$ cat src/rtl/bcd_down_counter.sv
// Two-digit synchronous BCD down counter with parallel load, enable,
// cascadable borrow and a parameter-selected underflow policy (wrap/reload/stop).
module bcd_down_counter #(
  parameter int WRAP_MODE = 0
) (
  input  logic       clk,
  input  logic       RST,
  input  logic       EN,
  input  logic       LOAD,
  input  logic [3:0] d_ones,
  input  logic [3:0] d_tens,
  output logic [3:0] ones,
  output logic [3:0] tens,
  output logic       tc,
  output logic       borrow,
  output logic       done
);

  logic [3:0] rld_ones;
  logic [3:0] rld_tens;

  // Out-of-range load digits clamp to 9 so the count is always legal BCD.
  function automatic logic [3:0] sat_digit(input logic [3:0] d);
    return (d > 4'd9) ? 4'd9 : d;
  endfunction

  assign tc     = (tens == 4'd0) && (ones == 4'd0);
  assign borrow = (WRAP_MODE == 2) ? 1'b0 : (tc & EN & ~LOAD);

  always_ff @(posedge clk) begin
    if (RST) begin
      ones     <= 4'd0;
      tens     <= 4'd0;
      rld_ones <= 4'd0;
      rld_tens <= 4'd0;
      done     <= 1'b0;
    end else if (LOAD) begin
      ones     <= sat_digit(d_ones);
      tens     <= sat_digit(d_tens);
      rld_ones <= sat_digit(d_ones);
      rld_tens <= sat_digit(d_tens);
      done     <= 1'b0;
    end else if (EN) begin
      if (tc) begin
        if (WRAP_MODE == 0) begin
          ones <= 4'd9;
          tens <= 4'd9;
          done <= 1'b1;
        end else if (WRAP_MODE == 1) begin
          ones <= rld_ones;
          tens <= rld_tens;
          done <= 1'b1;
        end else begin
          done <= 1'b0;
        end
      end else begin
        if (ones != 4'd0) begin
          ones <= ones - 4'd1;
        end else begin
          ones <= 4'd9;
          tens <= tens - 4'd1;
        end
        // Stop mode flags arrival at 00 rather than the (suppressed) underflow.
        done <= (WRAP_MODE == 2) && (tens == 4'd0) && (ones == 4'd1);
      end
    end else begin
      done <= 1'b0;
    end
  end

endmodule

$ cat config.mk
export PLATFORM = ihp-sg13g2
export DESIGN_NAME = bcd_down_counter
export DESIGN_NICKNAME = d
export VERILOG_FILES = /design/src/rtl/bcd_down_counter.sv
export SDC_FILE = /design/constraint.sdc
export NUM_CORES = 1
export LEC_CHECK = 0
export BUFFER_PORTS_ARGS = -buffer_cell sg13g2_buf_2
export CAP_MARGIN = 0
export CORE_AREA = 35 35 98 101
export DETAILED_ROUTE_END_ITERATION = 16
export DIE_AREA = 0 0 133 136
export GPL_TIMING_DRIVEN = 0
export PLACE_DENSITY = 0.43
export SYNTH_ARGS = -nofsm -noshare
export SYNTH_HDL_FRONTEND = slang
export SYNTH_SLANG_ARGS = --single-unit
$ cat constraint.sdc
create_clock -name clk -period 1.15 [get_ports clk]
set_input_delay 0.23 -clock clk [delete_from_list [all_inputs] [get_ports clk]]
set_output_delay 0.23 -clock clk [all_outputs]
set_load 0.005 [all_outputs]
; Word level (Yosys, flattened, before mapping)
; Cells that the tools add are included.
; W data, S select, Z words.
[classes]
n_eq_ne = 1
mux = 11
reduce_logical = 7
bitwise = 4
n_addsub = 2
n_lt_le_gt_ge = 2
[op_table]
columns = op, n
row1 = $mux W4, 10
row2 = $gt A4 B4 Y1 const B, 2
row3 = $logic_not A4 Y1, 2
row4 = $sub A4 B1 Y4 const B, 2
row5 = $reduce_bool A4 Y1, 1
row6 = $ne A3 B3 Y1 const B, 1
row7 = $reduce_or A3 Y1, 1
row8 = $and A1 B1 Y1, 2
row9 = $not A1 Y1, 2
row10 = $reduce_and A2 Y1, 1
row11 = $reduce_bool A2 Y1, 1
row12 = $logic_and A1 B1 Y1, 1
row13 = $mux W1, 1
[word_totals]
word_cells = 30
output_inout_bits = 11
in_bits = 12
regBits = 9

; Longest topological paths before layout
; Gate-level depths: netlist of run 1.
[logic_depth]
depth_word = 5
mapped_depth = 5
ltp_nobuf = 4

; Least setup slack after synthesis of run 1
; Ideal clock, no wire load.
[synth_path]
path_kind = register to output
from = register ones[2]
to = output borrow
t_arrival_ns = 0.654
n_path_buf = 0
setup_slack_ns = 0.266
t_required_ns = 0.920
stages_incl_launch_ff = 5
cell_sequence = dfrbpq_1 nor4_2 and3_1 nand2_1 nor2_1
[synth_between]
elab_chain_len = 4
[synth_lines]
columns = element, line_no
row1 = from (decl), 12  ; output logic [3:0] ones,
row2 = from (signal assigned), 38  ; ones <= sat_digit(d_ones);
row3 = from (signal assigned), 50  ; ones <= rld_ones;
row4 = from (signal assigned), 58  ; ones <= ones - 4'd1;
row5 = $logic_not A4 Y1, 27  ; assign tc = (tens == 4'd0) && (ones == 4'd0);
row6 = $logic_and A1 B1 Y1, 27
row7 = via tc, 14  ; output logic tc,
row8 = $and A1 B1 Y1 (2 in series), 28  ; assign borrow = (WRAP_MODE == 2) ? 1'b0 : (tc & EN & ~LOAD);
row9 = to (decl), 15  ; output logic borrow,
; The timed path passes the listed nets, and every way through them passes these cells.

; Worst setup path after layout of run 1
[layout_path]
from = register tens[0]
to = output borrow
[layout_between]
elab_chain_len = 4
[layout_lines]
columns = element, line_no
row1 = from (decl), 13  ; output logic [3:0] tens,
row2 = from (signal assigned), 39  ; tens <= sat_digit(d_tens);
row3 = from (signal assigned), 51  ; tens <= rld_tens;
row4 = from (signal assigned), 61  ; tens <= tens - 4'd1;
row5 = $logic_not A4 Y1, 27
row6 = $logic_and A1 B1 Y1, 27
row7 = $and A1 B1 Y1 (2 in series), 28
; Every way passes these cells.

==> summary by stage, run 1 <==
Placed design
The cell count after placement is 94. At the placement stage, the worst setup path has a slack of 87.1 ps. The number of input and output port buffers inserted is 21. The routability-driven placement congestion ratio is 0.468. The placed standard-cell area is ~0.0013 mm2. The sum of net half-perimeters after detailed placement is 2230 um.

Worst setup path
On the critical path, the stage with the largest delay is an instance of sg13g2_dfrbpq_2. Of all nets on the critical path, the largest fanout is 2. The family with the most delay on the worst path is simple AND/OR/NAND/NOR gates. The critical path goes through nor4_2, and3_1, nand2_2, nor2_2, buf_2. STA classifies the critical path endpoint as an output port. The delay contributed by the slowest stage of the critical path is roughly 200 ps.

The worst setup path is of the reg2out kind. The flop-to-flop setup slack is approximately 160 ps. The worst path arrival time is 890 ps.

Together, buffers and inverters on the worst path number 1. The worst setup path is launched from a flip-flop. At the worst endpoint, the required time is a little over 900 ps.

Floorplanning
The count of standard-cell rows is 16. The die is 136 um tall. The number of tap cells added at floorplan is 0. The die area is 0.0181 mm2.

After floorplanning, the core was sized to cover 0.00380 mm2. The horizontal die dimension is 133 um. During I/O placement, the number of pins put on the boundary was 23. For this configuration, the core starts out at a cell density of 0.262.

Power
The power consumption is slightly above 0.7 mW. In this run the power density over the cells is 532 mW/mm2. The worst supply voltage drop on vdd is 1.96 mV. In this run the static leakage power is 152 nW.

Cells and area
Of the cells placed in the final design, the portion with a size suffix greater than 1 is 0.321. The post-route cell area is 0.00136 mm2. The number of nets in the finished design is 119. The area growth from synthesis to layout is 36.2%. The number of standard cells in the final layout excluding fillers is 106. The number of fillers in the final layout is 273.

The antenna diode count is 0. At the end of the flow the core is filled with cells to 0.357.

Synth
The cell taking the most area after synthesis is sg13g2_dfrbpq_1. For this run, the leading register cell type out of synthesis is sg13g2_dfrbpq_1. Of the total synthesized cell area, the portion taken by XOR and XNOR cells is 0.0582. Synthesis handed over a netlist of 64 instances. For this run, the number of Yosys warnings is 1. The count of different cell masters after synthesis is 26. The post-synthesis compound-gate area fraction is 0.135. In this run, synthesis produced a sequential element count of 9. For this run, the register share of the synthesized area comes to 0.442. In the post-synthesis netlist, the biggest area contributors are sg13g2_dfrbpq_1 44%, sg13g2_nor2_1 6.5%, sg13g2_a221oi_1 4.4%. The share of synthesized area in the top cell type comes to 0.442. After synthesis, the largest family of logic cells by area is simple AND/OR/NAND/NOR gates.

By count the netlist is led by 9 x sg13g2_dfrbpq_1, 9 x sg13g2_nor2_1, 4 x sg13g2_a21oi_1, 4 x sg13g2_inv_1, 4 x sg13g2_nand2b_1. The mean cell area of the mapped netlist is 15.6 um2. The share of cell area taken by muxes after synthesis is 0.0382. The combined area of all synthesized cells is 998 um2.

Of the total synthesized cell area, the portion taken by AND, OR, NAND and NOR gates is 0.289.

Global route
The initial antenna violation count was 0. In the global route stage, overall resource usage came out at 0.0209. Entering global routing, the biggest net connects 9 pins.

The global-route wire length before repair is 3970 um. The total global routing overflow is 0. The number of global-route vias before repair was 568.

STA
The final hold violation count is 0. The minimum period implied by the final worst setup slack is 1120 ps. The number of max-fanout violations in the final report is 0. The number of max-slew violations in the final report is 0. The final setup violation count is 0. Setup repair after global routing could not meet its margin everywhere. The upper clock frequency limit is between 800 and 900 MHz. Hold timing on the final database bottoms out at a slack of 246 ps. On the final layout, the worst clock skew is 1.10 ps. The worst pin sits at a relative slew slack of 0.911. Once routing completed, OpenROAD measured the worst setup slack at 34.6 ps. The share of the cycle needed by the critical path after routing is 0.970. For the pin with the worst max-slew slack, the measured transition is 223 ps. The aggregate negative setup slack is 0 ps.

Detailed routing
The ratio of routed vias to standard cells is approximately 5. Wire segments on Metal4 add up to 4 um in the final route. The number of design rule violations left after detail routing is 0. The number of detailed-route iterations in the first pass is 3. The count of antenna-violating nets left after detailed routing is 0.

Across all layers, the routed design uses 515 vias. The number of design-rule violations left by the first detailed-router iteration is 8. After detailed routing, the average wire length per cell comes to 25.5 um. In the detailed route, the total length drawn on Metal3 is 1100 um. The wire length the detailed router placed on Metal2 is 1590 um. Wires add up to 2700 um.

Clocking
The clock passes through at most 2 buffers. TritonCTS built the clock tree. The worst-skew pair later-pin latency is 160 ps. The number of CTS-inserted buffers is 3. For this design, the CTS-stage hold fixing added 0 buffers. The depth of the CTS H-tree is 1. The TritonCTS sink count is 9. After clock tree synthesis, the clock-pin slew on the worst setup and hold paths is 60 ps. The tree is rooted in a sg13g2_buf_2.

Worst hold path
The class of the worst hold path is in2reg.

Flow run
Across the run, the number of max-cap violations was 0.

Run status
The run finished with clean final reports.
layout make-up:
| class | count | area, um2 | area share |
|---|---|---|---|
| Tie cell | 9 | 65.3 | 0.0481 |
| Multi-Input combinational cell | 49 | 526 | 0.387 |
| Timing Repair Buffer | 30 | 256 | 0.188 |
| Buffer | 1 | 9.07 | 0.00668 |
| Clock inverter | 1 | 5.44 | 0.00401 |
| Inverter | 4 | 21.8 | 0.0160 |
| Clock buffer | 3 | 27.2 | 0.0200 |
| Sequential cell | 9 | 448 | 0.330 |
logic make-up (layout without fill, tap and decap cells):
kind of cell | after synthesis | in the layout
xor gates and xnor gates | 4 | 4
and+or+nand+nor | 31 | 31
other | 1 | 9
DFF | 9 | 9
AOI/OAI and AO/OA | 12 | 12
muxes | 2 | 2
buffers and inverters | 5 | 39
power breakdown:
group          internal (mW)  switching [mW]  total [mW]
Combinational         0.0688          0.0639       0.133
Clock                 0.0546          0.0747       0.129
Sequential             0.448          0.0133       0.461
Total                  0.571           0.152       0.723
routing by layer:
metal,vias up,share of wire,GRT usage
Metal1,305,-,-
Metal2,208,0.59,0.0522
Metal3,2,0.41,0.0334
Metal4,0,0.0015,0
Metal5,-,0,0
worst reg2reg max path: stages (launching register included):
cell,delay (ps)
sg13g2_dfrbpq_1,240
sg13g2_nor2_2,80
sg13g2_buf_1,130
sg13g2_nand3_1,110
sg13g2_xnor2_1,110
sg13g2_a221oi_1,170
registers in the layout, summed over array words and instances (netlist names):
name / flops
tens: 4
done: 1
ones: 4
final timing paths:
kind,from,endpoint,cells after the start
min,RST,ones[2]$_SDFFE_PP0P_,2
max,tens[0]$_SDFFE_PP0P_,borrow,5
min reg2reg,ones[1]$_SDFFE_PP0P_,ones[1]$_SDFFE_PP0P_,2
max reg2reg,ones[0]$_SDFFE_PP0P_,tens[0]$_SDFFE_PP0P_,5
cells in the final DEF, fill, tap and decap left out, drive strengths merged:
cell and count:
inv 5, and3 1, o21ai 2, a221oi 3
nor2 10, tiehi 9, or3 1, and2 2
a21o 2, a21oi 4, nor4 2, a22oi 1
buf 34, nand2 2, nand2b 4, or2 1
nor2b 3, nand3 3, mux2 2, xor2 1
xnor2 3, nand4 2, dfrbpq 9
repair_timing:
item | CTS | global route
hold endpoints to repair | 0 | 0
setup endpoints to repair | 1 | 2
setup buffers | 7 | 1
gates resized for setup | 6 | 0
pin swaps | 3 | 2
Note: power is estimated with default switching activity, not from simulation.
==> run 2, diff against run 1 <==
Settings changed: PLACE_DENSITY 0.43 to unset, PLACE_DENSITY_LB_ADDON set to 0.12.
==> run 2 against run 1 <==
  * Die area stayed put
  * Cell count is 0.94% higher
  * Worst hold slack worse by 10 ps
  * Largest cell class unchanged
  * Highest routed layer is now Metal3
==> summary by stage, run 2 (synthesis results as in run 1) <==
Detailed routing
The number of design-rule violations left by the first detailed-router iteration is 12. The ratio of routed vias to standard cells is 4.99. Dividing the detail-routed wire length by the instance count gives between 20 and 25 um. The final layout contains routed wiring with a total length of 2660 um. For this run, the detailed router's first-pass iteration total came to 3. For this run, design rule violations remaining after detail routing come to 0.

The number of vias in the routed layout is around 530. In this run the remaining antenna-violating nets after routing total 0.

Floorplanning
The I/O pin total is 23. The effective utilization at floorplan is 0.262. The die is 133 um wide. Tap insertion was completed with 0 tapcells. The count of standard-cell rows is 16. The floorplan step set the die height to 136 um. The area of the core region is 0.00380 mm2. The die area is 0.0181 mm2.

Placed design
After detailed placement, the design holds a cell count of 94. The congestion estimate from routability-driven global placement came to around 0.48. The sum of net half-perimeters after detailed placement is 2190 um. Prior to clock tree synthesis, the placed netlist has a worst setup slack of 82.8 ps. The placed instances occupy a cell area of roughly 0.0013 mm2. In this run the tool buffered the top-level ports with 21 buffer cells.

Global route
The initial antenna violation count is 0. The global-route wire length before repair is between 3000 and 4000 um. The number of global-route vias before repair is 574. Across every metal layer, demand over resource in global routing totals 0.0208. The total global routing overflow is 0. Entering global routing, the biggest net connects 9 pins.

Worst setup path
The maximum net fanout on the critical path is 2. Data arrives at the worst endpoint at around 860 ps. In this run the worst setup path begins at ones[3]$_SDFFE_PP0P_. The worst setup path is captured at an output port. Data on the critical path is required at its endpoint by 920 ps. The kind of critical path is reg2out. The kind of start point of the critical path is a flip-flop. The startpoint identified for the worst register-to-register timing path is ones[3]$_SDFFE_PP0P_.

Clocking
The TritonCTS sink count is 9. The depth of the CTS H-tree is 1. CTS placed an instance of sg13g2_buf_2 at the clock tree root. After clock tree synthesis, the clock-pin slew on the worst setup and hold paths is 60 ps.

The TritonCTS clock tree is built. Counting along the longest clock path gives a buffer depth of 2. The worst-skew pair later-pin latency is 170 ps.

Counting the buffers created by CTS gives 3.

Cells and area
The number of antenna diodes in the final layout is 0. The most common cell after layout, fill and taps aside is sg13g2_buf_2. In the layout the commonest cells are 25 x sg13g2_buf_2, 10 x sg13g2_buf_1, 9 x sg13g2_tiehi.

The number of standard cells in the final layout excluding fillers is 107. The area added between synthesis and finish is 36.9%. Of the cells placed in the final design, the portion with a size suffix greater than 1 is 0.318. The number of nets in the finished design is 120. Once layout is done, the placed cells without fillers occupy 0.00137 mm2. In the final layout, the registers with the most flip-flops are ones: 4 flops, tens: 4 flops, done: 1 flops.

STA
For the finished layout, the period the worst path requires is 1090 ps. The number of max-fanout violations in the final report came to 0. For the pin with the worst max-slew slack, the measured transition is ~230 ps. The share of the cycle needed by the critical path after routing is 0.952. The aggregate negative setup slack is 0 ps. Setup repair after global routing could not meet its margin everywhere. The number of max-slew violations in the final report was 0. The worst path meets setup with 55.1 ps of slack. The upper clock frequency limit is 913 MHz. Setup violations remaining at the end of the flow were counted as 0.

The final hold violation count was 0. The clock arrives with 3.47 ps of skew. Measured against its own limit, the worst slew margin works out to 0.907.

Run status
The run finished with clean final reports.

Power
The design draws 0.728 mW. The power density over the cells is 533 mW/mm2. Summed over all cells, the static leakage comes to 154 nW. The worst supply voltage drop on vdd is 2.61 mV.

Flow run
The number of maximum-capacitance violations is 0.

Worst hold path
The start point of the worst hold path is RST. The worst hold path belongs to the class in2reg.
==> run 2: cell count changes in the layout (fill, tap and decap cells not counted) <==
cell and change:
sg13g2_buf_1 +1
==> run 2: routing by layer <==
layer   GRT usage  wire, um
Metal5          0         0
Metal4          0         0
Metal3     0.0326      1130
Metal2     0.0527      1530
==> run 2: timing repair <==
action,CTS,global route
hold buffers,0,0
setup endpoints to repair,1,3
pin swaps,3,3
resized for setup,4,2
setup buffers,9,1
==> run 2: worst paths after layout <==
kind                                to  slack (ps)  depth (start not counted)
setup / recovery                borrow          60                          5
hold / removal    ones[2]$_SDFFE_PP0P_         240                          2
setup reg to reg  tens[3]$_SDFFE_PP0P_         100                          7
hold reg to reg   tens[3]$_SDFFE_PP0P_         390                          2
==> run 2: area by class of cell <==
cell class	count	area (um2)
Fill cell	271	2440
Multi-Input combinational cell	49	526
Sequential cell	9	448
Timing Repair Buffer	31	263
Tie cell	9	65.3
Clock buffer	3	27.2
Inverter	4	21.8
Buffer	1	9.07
Clock inverter	1	5.44
==> run 2: power breakdown <==
group	switching [mW]	internal [mW]
clock	0.0767	0.0547
combinational	0.0654	0.0711
sequential	0.0125	0.448
==> run 2: worst max-delay path, stage by stage (launching register included) <==
cell             delay, ps
sg13g2_dfrbpq_2        200
sg13g2_nor4_2          150
sg13g2_and3_1          160
sg13g2_nand2_2          60
sg13g2_nor2_2           50
sg13g2_buf_2            80
==> run 2: per-stage QoR <==
| step | hold slack (ps) | utilization |
|---|---|---|
| 6_report | 236 | 0.359 |
| 5_1_grt | 229 | 0.359 |
| 4_1_cts | 234 | 0.358 |
| 3_5_place_dp | 365 | 0.330 |
| 3_3_place_gp | 365 | 0.328 |
| 2_1_floorplan | 283 | - |
==> run 3, diff against run 2 <==
Settings changed: CAP_MARGIN 0 to unset, CORE_AREA 35 35 98 101 to 18 18 81 84, DIE_AREA 0 0 133 136 to 0 0 99 102.
==> run 3 against run 2 <==
  * Via count is 0.75% lower
  * Sequential cell count stayed put
  * Routed wire length is 15% lower
  * Global-route usage is 1.3 points higher
  * Critical path depth stayed put
  * Largest power group unchanged
  * Highest routed layer unchanged
==> summary by stage, run 3 (synthesis results as in run 1) <==
Clocking
The depth of the CTS H-tree is 1. Clock tree synthesis inserted a total of 3 buffers. After clock tree synthesis, the clock-pin slew on the worst setup and hold paths is 60 ps. The root buffer cell is sg13g2_buf_2.

The cts-stage hold buffer count is 0. The TritonCTS sink count is 9. The clock passes through at most 2 buffers. The TritonCTS clock tree is built. The worst-skew pair later-pin latency is 160 ps.

Cells and area
In the final layout, the registers with the most flip-flops are ones: 4 flops, tens: 4 flops, done: 1 flops. Relative to the synthesized area, the layout overhead comes to 34.0%. The post-route cell area is 0.00134 mm2.

The number of nets in the finished design is 116. The library cell used most frequently in the layout, excluding fill and tap cells, is sg13g2_buf_2. Of the cells placed in the final design, the portion with a size suffix greater than 1 is 0.330.

The final core utilization is 0.333. In the layout the commonest cells are 25 x sg13g2_buf_2, 9 x sg13g2_tiehi, 8 x sg13g2_nor2_1. The antenna diode count is 0. Once layout is complete, the cells apart from fillers number 103.

Global route
For this run, the total global-route usage over all layers was measured as 0.0340. After global routing the overflow that remains totals 0. The first global-routing pass estimated 3690 um of wire. The number of global-route vias before repair is about 600. Entering global routing, the biggest net connects 9 pins.

The initial antenna violation count was 0.

Power
In this run the power spent charging and discharging nets is ~0.15 mW. The portion of total power attributed to combinational logic is 0.180. The worst supply voltage drop on vdd is 2.26 mV. The power density over the cells is about 540 mW/mm2.

After layout, the design draws a total of between 0.7 and 0.8 mW. The share of power burned in registers is 0.643. Summed over all cells, the static leakage comes to 168 nW. The share of total power dissipated in the clock network is 0.177.

The internal power of the cells is 0.569 mW. Of the total power, the share spent switching nets is 0.207.

Placed design
Input and output buffers added on the ports amount to 21. The placed standard-cell area is around 0.0013 mm2. The routability-driven placement congestion ratio is about 0.48.

Once placement completed, the tool counted placed cells totaling 94. Once detailed placement completed, the half-perimeter wirelength came to between 1500 and 2000 um. At the placement stage, the worst setup path has a slack of ~93 ps.

Detailed routing
The number of design-rule violations left by the first detailed-router iteration is 17. The detailed router put a total of approximately 1300 um of wire on Metal2. After detailed routing, the number of vias per cell comes to 5.15. After detailed routing, the average wire length per cell comes to between 20 and 25 um. The count of nets left with antenna violations once routing finished came out at 0. The detailed router placed 530 vias in this run.

The number of detailed-route iterations in the first pass is 3. The highest metal layer carrying signal wires in the routed design is Metal3. For this block, the routed nets add up to 2260 um of wire. The wire length on Metal3 is 989 um. The routed wire length on Metal4 is 0 um. After detailed routing, the number of remaining DRC violations is 0.

Worst setup path
The worst reg2reg path depth is 5. The worst setup path is of the reg2out kind. The maximum net fanout on the critical path is 2.

The type of element capturing the critical path is an output port. The worst endpoint required time is 920 ps. The worst setup path is launched from a flip-flop. The worst path arrival time is 900 ps.

Floorplanning
The die area is between 0.01 and 0.015 mm2. The area of the core region is 0.00401 mm2. The I/O pin total is 23. The floorplan step set the die width to around 100 um. During tapcell insertion the tool placed 0 well taps. The initial utilization of the core area, before any placement, comes to 0.249. The die height is 102 um.

After floorplanning, the core was divided into 17 placement rows.

STA
The number of max-slew violations in the final report is 0. The clock period could shrink to 1130 ps. The number of max-fanout violations in the final report is 0. The aggregate negative setup slack is 0 ps.

Setup repair after global routing could not meet its margin everywhere. The final worst clock skew is 4.21 ps. The upper clock frequency limit is 884 MHz.

Once routing completed, OpenROAD measured the worst setup slack at between 15 and 20 ps. The transition time of the tightest slew-check pin is approximately 240 ps. In this run the tightest slew margin relative to its limit is 0.904. The final hold violation count is 0. The final setup violation count is 0.

The minimum hold slack is 253 ps. The share of the cycle needed by the critical path after routing is 0.983.

Run status
The flow ran to the end, and the final reports show no timing, DRC or antenna violations.

Flow run
The number of maximum-capacitance violations is 0.

Worst hold path
The count of cells along the worst hold path is 2. The class of the worst hold path is in2reg.
## run 3: cell count changes in the layout (fill, tap and decap cells not counted), sizes merged
| cell | previous run | this run |
|---|---|---|
| buf | 35 | 31 |
## run 3: per-layer routing
metal / global-route usage / vias to the layer above
Metal3: 0.0543 / 0
Metal2: 0.0846 / 233
Metal1: - / 297
Metal4: 0 / 0
Metal5: 0 / -
## run 3: cell type report
type,instances,area (um2)
repair buffers,27,234
multi-input cells,49,526
plain buffers,1,9.07
inverters,4,21.8
tie cells,9,65.3
flip-flops and latches,9,448
fillers,288,2670
clock buffers,3,27.2
clock inverters,1,5.44
## run 3: worst max-delay path, cell delays in order, from the launching register on
cell and delay [ps]:
sg13g2_dfrbpq_2 200, sg13g2_nor4_2 160, sg13g2_and3_1 180, sg13g2_nand2_2 70, sg13g2_nor2_2 60, sg13g2_buf_2 80
## run 3: final timing paths
check                            start                    to  slack, ps
hold reg to reg   ones[1]$_SDFFE_PP0P_  ones[1]$_SDFFE_PP0P_        400
hold / removal                     RST  ones[2]$_SDFFE_PP0P_        250
setup reg to reg  ones[0]$_SDFFE_PP0P_  tens[1]$_SDFFE_PP0P_        150
setup / recovery  ones[3]$_SDFFE_PP0P_                borrow         20
## run 3: repair_timing
action                     CTS  global route
pin swaps                    3             2
setup endpoints to repair    1             2
hold endpoints to repair     0             0
resized for setup            4             2
setup buffers                5             0
## run 3: power groups by stage
| stage | logic [mW] | registers, mW | clock network [mW] |
|---|---|---|---|
| finish | 0.129 | 0.461 | 0.127 |
| global route | 0.147 | 0.462 | 0.154 |
| CTS | 0.129 | 0.460 | 0.136 |
| detailed placement | 0.117 | 0.468 | 0 |
| global placement | 0.116 | 0.467 | 0 |
| floorplan | 0.0679 | 0.465 | 0 |
